## src/rtl/shared_add_pkg.sv

```systemverilog
// Shared definitions for the time-shared adder: default sizes, the
// result-register state encoding and the tag-width helper.
package shared_add_pkg;

    localparam int DEF_WIDTH = 4;
    localparam int DEF_NCH   = 2;

    // Result register occupancy; FULL means out_valid is high.
    typedef enum logic {
        ST_EMPTY = 1'b0,
        ST_FULL  = 1'b1
    } res_state_t;

    // Ceiling log2 with a floor of 1 so a tag always has at least one bit.
    function automatic int clog2(input int n);
        int r;
        r = 0;
        for (int v = n - 1; v > 0; v = v >> 1) begin
            r++;
        end
        if (r < 1) begin
            r = 1;
        end
        return r;
    endfunction

endpackage

```

## src/rtl/shared_add_arb_rr_arbiter.sv

```systemverilog
// Round-robin arbiter: the pointer names the highest-priority channel; the
// first requesting channel at or after it wins. The pointer moves one past
// the winner only when the grant is actually taken (advance).
module rr_arbiter
    import shared_add_pkg::*;
#(
    parameter  int N  = DEF_NCH,
    localparam int CW = clog2(N)
) (
    input  logic          clk,
    input  logic          rst_n,
    input  logic [N-1:0]  req,
    input  logic          advance,
    output logic [N-1:0]  gnt_comb,
    output logic [CW-1:0] idx
);

    logic [CW-1:0] ptr_q;
    logic [CW-1:0] cand_idx;
    logic          found;
    int            cand;

    // Masked priority search: scan from the pointer, wrapping modulo N.
    always_comb begin
        // NOTE: every output of a combinational block gets a default first; a path that skips an assignment would infer a latch.
        gnt_comb = '0;
        idx      = '0;
        found    = 1'b0;
        cand     = 0;
        cand_idx = '0;
        for (int i = 0; i < N; i++) begin
            cand = int'(ptr_q) + i;
            if (cand >= N) begin
                cand = cand - N;
            end
            cand_idx = CW'(cand);
            if (!found && req[cand_idx]) begin
                found              = 1'b1;
                idx                = cand_idx;
                gnt_comb[cand_idx] = 1'b1;
            end
        end
    end

    // Pointer register: advance past the winner when the grant is accepted.
    always_ff @(posedge clk or negedge rst_n) begin
        // NOTE: state is updated with non-blocking assignments so every flop samples pre-edge values regardless of statement order.
        if (!rst_n) begin
            ptr_q <= '0;
        end else if (advance) begin
            ptr_q <= (idx == CW'(N - 1)) ? '0 : idx + 1'b1;
        end
    end

endmodule

```

## src/rtl/shared_add_arb.sv

```systemverilog
// Time-shared adder: NCH operand-pair channels share one WIDTH-bit adder
// through a round-robin arbiter, feeding a one-entry result register with
// valid/ready backpressure and a channel tag.
// Optional feature: define SHARED_ADD_SUB_EN to add per-channel subtract
// (sub_bus input, out_sub output).
module shared_add_arb
    import shared_add_pkg::*;
#(
    parameter  int WIDTH = DEF_WIDTH,
    parameter  int NCH   = DEF_NCH,
    localparam int CH_W  = clog2(NCH)
) (
    input  logic                 clk,
    input  logic                 rst_n,
    input  logic [NCH-1:0]       req,
    input  logic [NCH*WIDTH-1:0] a_bus,
    input  logic [NCH*WIDTH-1:0] b_bus,
    output logic [NCH-1:0]       gnt,
    output logic                 out_valid,
    input  logic                 out_ready,
`ifdef SHARED_ADD_SUB_EN
    input  logic [NCH-1:0]       sub_bus,
    output logic                 out_sub,
`endif
    output logic [WIDTH:0]       out_sum,
    output logic [CH_W-1:0]      out_ch
);

    res_state_t     state_q;
    res_state_t     state_d;
    logic           acc;
    logic [NCH-1:0] gnt_comb;
    logic [CH_W-1:0] idx;
    logic [WIDTH-1:0] a_sel;
    logic [WIDTH-1:0] b_sel;
    logic [WIDTH:0]   sum_d;

    // A new pair is taken when someone requests and the register is free
    // or draining this same cycle.
    assign acc       = (|req) && ((state_q == ST_EMPTY) || out_ready);
    assign out_valid = (state_q == ST_FULL);

    rr_arbiter #(.N(NCH)) u_arb (
        .clk      (clk),
        .rst_n    (rst_n),
        .req      (req),
        .advance  (acc),
        .gnt_comb (gnt_comb),
        .idx      (idx)
    );

    // Operand mux: pick the winning channel's pair.
    assign a_sel = a_bus[idx*WIDTH +: WIDTH];
    assign b_sel = b_bus[idx*WIDTH +: WIDTH];

`ifdef SHARED_ADD_SUB_EN
    logic sub_sel;
    assign sub_sel = sub_bus[idx];
    // Zero-extended operands give an unsigned sum or a signed difference.
    assign sum_d = sub_sel ? ({1'b0, a_sel} - {1'b0, b_sel})
                           : ({1'b0, a_sel} + {1'b0, b_sel});
`else
    // Zero-extended operands keep the carry in the MSB.
    assign sum_d = {1'b0, a_sel} + {1'b0, b_sel};
`endif

    // Result register occupancy state.
    always_ff @(posedge clk or negedge rst_n) begin
        if (!rst_n) begin
            state_q <= ST_EMPTY;
        end else begin
            state_q <= state_d;
        end
    end

    // Next occupancy: fill on accept, drain when the consumer takes it.
    always_comb begin
        state_d = state_q;
        if (acc) begin
            state_d = ST_FULL;
        end else if ((state_q == ST_FULL) && out_ready) begin
            state_d = ST_EMPTY;
        end
    end

    // Result, tag and grant pulse; result holds whenever nothing is accepted.
    always_ff @(posedge clk or negedge rst_n) begin
        // NOTE: payload flops are often left unreset, but these drive outputs that must read zero after reset, so they are cleared.
        if (!rst_n) begin
            gnt     <= '0;
            out_sum <= '0;
            out_ch  <= '0;
`ifdef SHARED_ADD_SUB_EN
            out_sub <= 1'b0;
`endif
        end else begin
            gnt <= acc ? gnt_comb : '0;
            if (acc) begin
                out_sum <= sum_d;
                out_ch  <= idx;
`ifdef SHARED_ADD_SUB_EN
                out_sub <= sub_sel;
`endif
            end
        end
    end

endmodule

```

## config.mk

```make
export PLATFORM = asap7
export DESIGN_NAME = shared_add_arb
export DESIGN_NICKNAME = d
export VERILOG_FILES = /design/src/rtl/shared_add_pkg.sv /design/src/rtl/shared_add_arb_rr_arbiter.sv /design/src/rtl/shared_add_arb.sv
export SDC_FILE = /design/constraint.sdc
export NUM_CORES = 1
export LEC_CHECK = 0
export BUFFER_PORTS_ARGS = -buffer_cell BUFx4_ASAP7_75t_R
export CAP_MARGIN = 20
export CORE_AREA = 2 2 7.5 7.7
export CORNER = TC
export CTS_CLUSTER_SIZE = 10
export DETAILED_ROUTE_END_ITERATION = 10
export DIE_AREA = 0 0 9.5 9.7
export PLACE_DENSITY = 0.82
export SYNTH_ARGS = -nofsm -noshare
export SYNTH_HDL_FRONTEND = slang
export SYNTH_SLANG_ARGS = --single-unit
```

## constraint.sdc

```tcl
# times in ps, capacitances in fF
create_clock -name clk -period 370 [get_ports clk]
set_input_delay 0 -clock clk [delete_from_list [all_inputs] [get_ports clk]]
set_output_delay 0 -clock clk [all_outputs]
set_load 1 [all_outputs]
```

==> results of run 1 <==
[worst paths after layout]
path,startpoint,endpoint,cells past startpoint
min in group asynchronous,rst_n,gnt[0],4
setup reg to reg,u_arb.ptr_q,out_sum[3],5
setup / recovery,u_arb.ptr_q,out_sum[3],5
hold reg to reg,out_sum[2],out_sum[2],1
hold / removal,req[0],out_valid,2
max in group asynchronous,rst_n,out_sum[4],4
[layout by cell type, fill, tap and decap left out, types with 2 or more instances in the layout]
cell	instances
BUFx2	6
INVx1	14
OA21x2	4
OR3x1	6
OA211x2	3
DFFASRHQNx1	10
OR2x2	3
AND3x1	9
BUFx4	29
AOI21x1	2
AND4x1	5
NOR2x1	4
OR4x1	3
XNOR2x2	5
XOR2x2	4
AO21x1	11
AOI211x1	3
AND4x2	3
TIEHIx1	10
NAND2x1	6
OAI21x1	3
[per-stage QoR]
step / utilization / hold WS, ps / power (mW) / cell area [um^2]
after floorplan: - / -21.2 / 0.0782 / 14.8
after global placement: 0.624 / 3.31 / 0.0953 / 18.2
after detailed placement: 0.624 / 3.28 / 0.0960 / 18.2
after CTS: 0.639 / 2.94 / 0.114 / 18.6
after global routing: 0.639 / 2.11 / 0.118 / 18.6
final: 0.639 / 3.11 / 0.113 / 18.6
[final cells by class]
class                   instances  area [um^2]
well taps                      40         1.17
repair buffers                 32         3.18
inverters                      14        0.612
clock buffers                   3        0.219
tie cells                      10        0.437
flip-flops and latches         10         3.79
fillers                       162         10.5
multi-input cells              83         9.21
[cell families (layout without fill, tap and decap cells)]
kind of cell | after synthesis | count (layout) | synth area share
AOI/OAI and AO/OA | 30 | 30 | 0.245
xor gates and xnor gates | 9 | 9 | 0.100
adders and majority gates | 1 | 1 | 0.00912
buffers and inverters | 21 | 49 | 0.0932
DFF | 10 | 10 | 0.263
other | 1 | 10 | 0.00304
and+or+nand+nor | 43 | 43 | 0.286
[cell usage after synthesis, drive strengths merged, types with 2 or more instances]
cell,instances
AND4,8
OR2,3
DFFASRHQN,10
XNOR2,5
OA21,4
INV,14
NAND2,7
AO21,12
XOR2,4
AND3,9
AOI21,2
AOI211,3
AND2,2
OR4,3
BUF,7
OAI21,3
OR3,6
OA211,3
NOR2,4
[critical path: cells and delay by family, from the launching register on]
kind	cells	cell delay, ps
AO/OA/AOI/OAI	2	77
flip-flops	1	80
AND/OR/NAND/NOR	3	122
[routing by layer]
layer | vias up | track usage | share of wire
M2 | 582 | 0.0873 | 0.41
M4 | 16 | 0.0102 | 0.088
M6 | 0 | 0 | 0
M3 | 63 | 0.0636 | 0.44
M7 | - | 0 | 0
M1 | 469 | - | -
M5 | 0 | 0.0189 | 0.053
[state kept, by name, indices dropped and copies added, names as in the netlist]
register / flops
u_arb.ptr_q: 1
out_ch: 1
out_valid: 1
out_sum: 5
gnt: 2
[power groups by stage]
stage | Sequential, mW | Clock (mW) | Combinational, mW
after floorplan | 0.0373 | 0 | 0.0409
after global routing | 0.0371 | 0.0191 | 0.0615
after detailed placement | 0.0376 | 0 | 0.0584
after CTS | 0.0370 | 0.0181 | 0.0590
after global placement | 0.0375 | 0 | 0.0577
final | 0.0370 | 0.0179 | 0.0585
[what timing repair did]
| action | in CTS | in global routing |
|---|---|---|
| resized for setup | 0 | 0 |
| hold buffers | 3 | 0 |
| endpoints found under the hold margin | 10 | 0 |
==> flow_metrics.py, run 1 <==
metrics = {
    "outcome": {
        "status": "finished, final reports clean",
    },
    "route": {
        "drcViolationCount": 0,
        "wire_per_inst_um": 1.48,
        "drt-m2-wl_um": 118,
        "drt-pass1-iter-count": 2,
        "routed-wl-m3_um": 125,
        "via_per_inst": 5.89,
        "drt_first_iter_violations": 53,
        "ant_nets": 0,
        "drt-total-wl_um": 285,
        "vias": 1130,
        "m4_length_um": 25,
    },
    "logic_synthesis": {
        "yosysTopAreaCellShare": 0.263,
        "synth-seq-cells": 10,
        "postSynthAreaPerCell_um2": 0.125,
        "syn_area_um2": 14.4,
        "syn_inst": 115,
        "yosys_warnings": 1,
        "yosysUniqueCellTypes": 30,
        "yosysSeqAreaShare": 0.263,
        "synthArstFlopShare": 1.00,
        "synth.area.top_cells": "DFFASRHQNx1, AO21x1, XNOR2x2",
        "ys.flop_type": "DFFASRHQNx1",
        "yosys.area.top_type": "DFFASRHQNx1",
    },
    "global_route": {
        "grtUsageTotal": 0.0367,
        "grt_pass1_wl_um": 462,
        "grt_max_degree": 23,
        "gr-total-overflow": 0,
        "first_global_vias": 1014,
    },
    "timing": {
        "setup_viol": 0,
        "period_share": 0.773,
        "fin_skew_ps": 2.36,
        "tightest_slew_ps": 106,
        "fin_crit_ps": 286,
        "drv_slew": 0,
        "fmax_ghz": 3.50,
        "slew_headroom": 0.670,
        "final-hold-violation-count": 0,
        "final.setup.tns_ps": 0,
        "worst_slack_ps": 84.1,
        "rsz0062_at_grt": "false",
    },
    "placed_design": {
        "dp_hpwl_um": 245,
        "dp.cells": 186,
        "portBuffers": 29,
        "pre_cts_ws_ps": 86.0,
        "gp_congestion": 0.482,
    },
    "power": {
        "p_clk_frac": 0.158,
        "p_leak_nw": 13.2,
        "seq_power_share": 0.326,
        "ir_drop_mv": 3.13,
        "power_density_nw_per_um2": 6090,
        "internal-power_mw": 0.0751,
        "swShare": 0.338,
        "p_switching_mw": 0.0383,
        "combPwrFrac": 0.516,
    },
    "final_layout": {
        "antenna_cells": 0,
        "drive_above_1_share": 0.428,
        "nets": 175,
        "instances_no_fill": 192,
        "syn_to_final_growth_pct": 29.4,
    },
    "setup_path": {
        "critPathSlowestCell": "DFFASRHQNx1",
        "max_stage_delay_ps": 80,
        "cp_max_fo": 18,
        "arrival_ps": 319,
        "reg2reg_slack_ps": 84,
        "crit_chain": "NAND2x2 > AOI211x1 > OR5x1 > OA33x2 > AND4x2",
        "end_kind": "flip-flop",
        "startpoint_type": "flip-flop",
        "critPathRequiredTime_ps": 403,
        "crit_type": "reg -> reg",
    },
    "floorplan": {
        "die_x_um": 9.50,
        "coreArea_um2": 29.2,
        "start_util": 0.493,
        "dieHeight_um": 9.70,
        "ios": 30,
        "rows": 20,
        "die_area_um2": 92.2,
    },
    "clocking": {
        "clock_latency_ps": 39,
        "cts_buffers": 3,
        "clockBufferDepth": 2,
        "path_clk_slew_ps": 17,
        "cts_setup_buffers": 0,
        "cts_tree": "done",
        "numClockSinks": 10,
        "ctsHtreeMaxLevel": 1,
        "clockRootBuffer": "BUFx2",
    },
    "flow_run": {
        "cap_violations": 0,
    },
    "hold_path": {
        "hold_path.class": "in -> reg",
    },
}
No activity file was read; power rests on OpenSTA's default activity.
==> inputs of run 2 (changes only) <==
==> constraint.sdc (replaced) <==
# times in ps, capacitances in fF
create_clock -name clk -period 294 [get_ports clk]
set_input_delay 0 -clock clk [delete_from_list [all_inputs] [get_ports clk]]
set_output_delay 0 -clock clk [all_outputs]
set_load 1 [all_outputs]
==> flow_metrics.py, run 2 (synthesis gave the netlist of run 1 again) <==
metrics = {
    "outcome": {
        "status": "finished, final reports clean",
    },
    "final_layout": {
        "top_regs": "out_sum x5, gnt x2",
        "largest_reg_flops": 5,
        "drive_above_1_share": 0.442,
        "antenna_cells": 0,
        "final_cell_area_um2": 19.0,
        "final_util": 0.653,
        "multi_input_area_um2": 9.21,
        "n_fill_cell": 173,
        "syn_to_final_growth_pct": 32.3,
        "instances_no_fill": 196,
        "top_register": "out_sum",
        "ff_latch_area_um2": 3.79,
        "layout_commonest_cell": "BUFx4",
        "nets": 178,
        "final_cell_mix": "BUFx4, INVx1, AO21x1",
    },
    "global_route": {
        "first_global_vias": 1108,
        "grtUsageTotal": 0.0403,
        "grt_pass1_wl_um": 503,
        "gr-total-overflow": 0,
        "grt_max_degree": 23,
    },
    "clocking": {
        "cts_buffers": 3,
        "numClockSinks": 10,
        "cts_tree": "done",
        "cts-resized-gates": 0,
        "postCtsHoldBufs": 3,
        "clockRootBuffer": "BUFx2",
        "clock_latency_ps": 40,
        "cts_setup_buffers": 0,
        "ctsHtreeMaxLevel": 1,
        "path_clk_slew_ps": 20,
        "clockBufferDepth": 2,
    },
    "floorplan": {
        "start_util": 0.493,
        "rows": 20,
        "ios": 30,
        "die_x_um": 9.50,
        "dieHeight_um": 9.70,
        "coreArea_um2": 29.2,
        "die_area_um2": 92.2,
    },
    "timing": {
        "rsz0062_at_grt": "false",
        "fin_crit_ps": 272,
        "fin_skew_ps": 3.11,
        "worst_slack_ps": 22.4,
        "period_share": 0.924,
        "final.setup.tns_ps": 0,
        "whs_ps": 4.82,
        "slew_headroom": 0.714,
        "tightest_slew_ps": 91.4,
        "final-hold-violation-count": 0,
        "drv_slew": 0,
        "fmax_ghz": 3.68,
        "setup_viol": 0,
    },
    "route": {
        "drt-pass1-iter-count": 4,
        "highest_layer": "M5",
        "drt_first_iter_violations": 46,
        "wire_per_inst_um": 1.54,
        "m4_length_um": 23,
        "ant_nets": 0,
        "vias": 1160,
        "routed-wl-m3_um": 144,
        "drt-m2-wl_um": 118,
        "drcViolationCount": 0,
        "via_per_inst": 5.92,
        "drt-total-wl_um": 301,
    },
    "setup_path": {
        "cp_max_fo": 18,
        "end_kind": "flip-flop",
        "critPathLaunch": "u_arb.ptr_q",
        "arrival_ps": 306,
        "reg2reg_from": "u_arb.ptr_q",
        "critPathRequiredTime_ps": 329,
        "startpoint_type": "flip-flop",
        "crit_type": "reg -> reg",
    },
    "hold_path": {
        "hold_start": "req[1]",
        "hold_path.class": "in -> reg",
    },
    "power": {
        "p_leak_nw": 13.7,
        "power_density_nw_per_um2": 8270,
        "ir_drop_mv": 4.84,
        "finalPower_mw": 0.157,
    },
    "placed_design": {
        "dp_hpwl_um": 258,
        "gp_congestion": 0.475,
        "portBuffers": 29,
        "pre_cts_ws_ps": 27.4,
        "dp.cells": 188,
        "dpl_cell_area_um2": 18.4,
    },
    "flow_run": {
        "cap_violations": 0,
    },
}
[run 2: changes by cell type in the layout (fill, tap and decap cells not counted), sizes merged]
cell	delta
BUF	+4
[run 2: area by class of cell]
class                      instances  area share
sequential                        10       0.199
clock buffer                       4      0.0207
tie                               10      0.0230
inverter                          14      0.0322
timing repair buffer              35       0.180
tap                               40      0.0613
multi-input combinational         83       0.484
[run 2: final timing paths]
path	end	slack [ps]	cells after the start
max	out_sum[3]	22	5
min	gnt[1]	5	2
max reg2reg	out_sum[3]	22	5
min reg2reg	out_sum[2]	64	1
max in group asynchronous	out_sum[2]	268	4
min in group asynchronous	gnt[1]	8	4
[run 2: report_power, final]
part / switching [mW] / leakage (nW) / total, mW / internal, mW
Clock: 0.0137 / 0.443 / 0.0354 / 0.0217
Sequential: 0.00367 / 1.77 / 0.0459 / 0.0423
Combinational: 0.0331 / 11.5 / 0.0760 / 0.0429
[run 2: worst max-delay path: stages (launching register included)]
cell	delay [ps]
DFFASRHQNx1	71
NAND2x2	44
AOI211x1	40
OR5x1	52
OA33x2	37
AND4x2	19
[run 2: layer usage]
metal  track usage  up-vias
M1               -      476
M5          0.0219        0
M6               0        0
M2          0.0875      602
M4          0.0115       19
M3          0.0762       63
M7               0        -
==> inputs of run 3 (changes only) <==
--- a/config.mk
+++ b/config.mk
@@ -5,14 +5,15 @@
 export SDC_FILE = /design/constraint.sdc
 export NUM_CORES = 1
 export LEC_CHECK = 0
+export ABC_AREA = 1
 export BUFFER_PORTS_ARGS = -buffer_cell BUFx4_ASAP7_75t_R
 export CAP_MARGIN = 20
-export CORE_AREA = 2 2 7.5 7.7
+export CORE_AREA = 2 2 7.4 7.6
 export CORNER = TC
 export CTS_CLUSTER_SIZE = 10
 export DETAILED_ROUTE_END_ITERATION = 10
-export DIE_AREA = 0 0 9.5 9.7
-export PLACE_DENSITY = 0.82
+export DIE_AREA = 0 0 9.4 9.6
+export PLACE_DENSITY = 0.72
 export SYNTH_ARGS = -nofsm -noshare
 export SYNTH_HDL_FRONTEND = slang
 export SYNTH_SLANG_ARGS = --single-unit
==> flow_metrics.py, run 3 <==
metrics = {
    "route": {
        "routed-wl-m3_um": 91,
        "wire_per_inst_um": 1.22,
        "drt_first_iter_violations": 4,
        "vias": 849,
        "drt-m2-wl_um": 84,
        "drt-total-wl_um": 218,
        "via_per_inst": 4.74,
        "drt-pass1-iter-count": 2,
        "ant_nets": 0,
        "m4_length_um": 27,
        "drcViolationCount": 0,
    },
    "floorplan": {
        "start_util": 0.388,
        "die_x_um": 9.40,
        "dieHeight_um": 9.60,
        "coreArea_um2": 28.9,
        "rows": 20,
        "ios": 30,
        "die_area_um2": 90.2,
    },
    "logic_synthesis": {
        "syn_inst": 90,
        "yosysUniqueCellTypes": 24,
        "ys.flop_type": "DFFASRHQNx1",
        "yosys-top-cells-count": "INVx1, DFFASRHQNx1, NAND2x1, OAI21x1, NOR2x1",
        "yosysSeqAreaShare": 0.338,
        "syn_area_um2": 11.2,
        "synth.area.top_cells": "DFFASRHQNx1, OAI21x1, INVx1",
        "postSynthAreaPerCell_um2": 0.125,
        "yosys.area.top_type": "DFFASRHQNx1",
        "synth_most_common_cell": "INVx1",
        "synth-seq-cells": 10,
        "synthArstFlopShare": 1.00,
        "yosys_warnings": 1,
        "yosysTopAreaCellShare": 0.338,
    },
    "setup_path": {
        "crit_chain": "NAND2x2 > BUFx3 > NAND3x1 > OAI21x1 > NOR2x1 > AOI21x1 > OAI21x1 > XOR2x1 > OAI21x1",
        "critPathRequiredTime_ps": 312,
        "worstRegToRegCells": 9,
        "cp_num_buf_inv": 1,
        "cp_max_fo": 6,
        "cp-endpoint": "out_sum[3]",
        "startpoint_type": "flip-flop",
        "critPathSlowestCell": "DFFASRHQNx1",
        "critPathLaunch": "u_arb.ptr_q",
        "end_kind": "flip-flop",
        "crit_family": "flip-flops",
        "arrival_ps": 300,
        "crit_type": "reg -> reg",
        "cp_num_cells": 9,
        "timing.rr.end": "out_sum[3]",
        "crit_top_cell": "OAI21x1",
        "max_stage_delay_ps": 75,
        "reg2reg_slack_ps": 12,
        "reg2reg_from": "u_arb.ptr_q",
    },
    "timing": {
        "fin_skew_ps": 2.89,
        "drv_slew": 0,
        "rsz0062_at_grt": "false",
        "worst_slack_ps": 11.9,
        "fin_crit_ps": 282,
        "slew_headroom": 0.709,
        "fmax_ghz": 3.54,
        "final.setup.tns_ps": 0,
        "whs_ps": 8.19,
        "tightest_slew_ps": 93.0,
        "period_share": 0.960,
        "setup_viol": 0,
        "final-hold-violation-count": 0,
    },
    "power": {
        "power_density_nw_per_um2": 9540,
        "ir_drop_mv": 6.45,
        "p_leak_nw": 11.4,
    },
    "final_layout": {
        "multi_input_area_um2": 6.28,
        "n_fill_cell": 156,
        "layout_commonest_cell": "BUFx4",
        "antenna_cells": 0,
        "ff_latch_area_um2": 3.79,
        "final_cell_mix": "BUFx4, INVx1",
        "nets": 161,
        "largest_reg_flops": 5,
        "final_util": 0.577,
        "drive_above_1_share": 0.396,
        "top_register": "out_sum",
        "top_regs": "out_sum x5, gnt x2",
        "syn_to_final_growth_pct": 48.6,
    },
    "flow_run": {
        "cap_violations": 0,
    },
    "outcome": {
        "status": "finished, final reports clean",
    },
    "clocking": {
        "cts_tree": "done",
        "cts_buffers": 3,
        "clock_latency_ps": 39,
        "ctsHtreeMaxLevel": 1,
        "clockBufferDepth": 2,
        "clockRootBuffer": "BUFx2",
        "numClockSinks": 10,
        "path_clk_slew_ps": 20,
    },
    "placed_design": {
        "pre_cts_ws_ps": 10.3,
        "gp_congestion": 0.473,
        "portBuffers": 29,
        "dp_hpwl_um": 196,
    },
    "global_route": {
        "gr-total-overflow": 0,
        "grtUsageTotal": 0.0304,
        "grt_pass1_wl_um": 353,
        "grt_max_degree": 12,
        "first_global_vias": 779,
    },
    "hold_path": {
        "hold_path.class": "in -> reg",
    },
}
run 3: cell types whose count changed after synthesis, sizes merged, moves of 5 or more:
| cell | before | now |
|---|---|---|
| AND3 | 9 | 1 |
| AND4 | 8 | 0 |
| AO21 | 12 | 6 |
| BUF | 7 | 1 |
| INV | 14 | 22 |
| NAND2 | 7 | 12 |
| OAI21 | 3 | 10 |
| OR3 | 6 | 1 |
run 3: report_power, final:
part / leakage, nW / internal (mW) / switching (mW)
Sequential: 1.73 / 0.0436 / 0.00331
Clock: 0.443 / 0.0217 / 0.0132
Combinational: 9.27 / 0.0401 / 0.0370
Total: 11.4 / 0.105 / 0.0535
run 3: layout make-up:
class	instances	area share
clock buffer	4	0.0236
tie	10	0.0262
timing repair buffer	37	0.215
sequential	10	0.227
tap	40	0.0700
multi-input combinational	56	0.377
inverter	22	0.0604
run 3: logic make-up after synthesis:
logic type / count (synthesis) / synth area share
and+or+nand+nor: 28 / 0.260
buffers and inverters: 23 / 0.0975
AOI/OAI and AO/OA: 22 / 0.215
DFF: 10 / 0.338
xor gates and xnor gates: 5 / 0.0728
adders and majority gates: 1 / 0.0130
other: 1 / 0.00390
run 3: per-stage QoR:
step,cell area (um^2),power (mW),cells
finish,16.7,0.159,179
global route,16.7,0.166,179
CTS,16.5,0.160,177
detailed placement,15.7,0.124,168
global placement,15.7,0.123,168
floorplan,11.6,0.0989,99
run 3: per-layer routing:
metal	up-vias	share of wire	global-route usage
M1	362	-	-
M3	34	0.42	0.0523
M7	-	0	0
M2	441	0.39	0.0604
M4	12	0.12	0.0176
M5	0	0.069	0.0209
M6	0	0	0
run 3: repair_timing:
action | CTS | global route
endpoints found under the setup margin | 0 | 1
setup buffers | 0 | 2
gates resized for setup | 0 | 0
hold endpoints to repair | 12 | 0
hold buffers | 5 | 0
run 3: worst reg2reg max path: stages (launching register included):
cell and delay [ps]:
DFFASRHQNx1 75, NAND2x2 33, BUFx3 29, NAND3x1 12, OAI21x1 15, NOR2x1 23
AOI21x1 19, OAI21x1 16, XOR2x1 27, OAI21x1 12
run 3: worst min path at each step:
stage                     startpoint         to  cells after the start
after CTS                     req[1]  out_valid                      2
final                         req[1]  out_valid                      2
after global placement         rst_n     gnt[0]                      1
after floorplan                rst_n     gnt[0]                      0
after global routing          req[1]  out_valid                      2
after detailed placement       rst_n     out_ch                      1
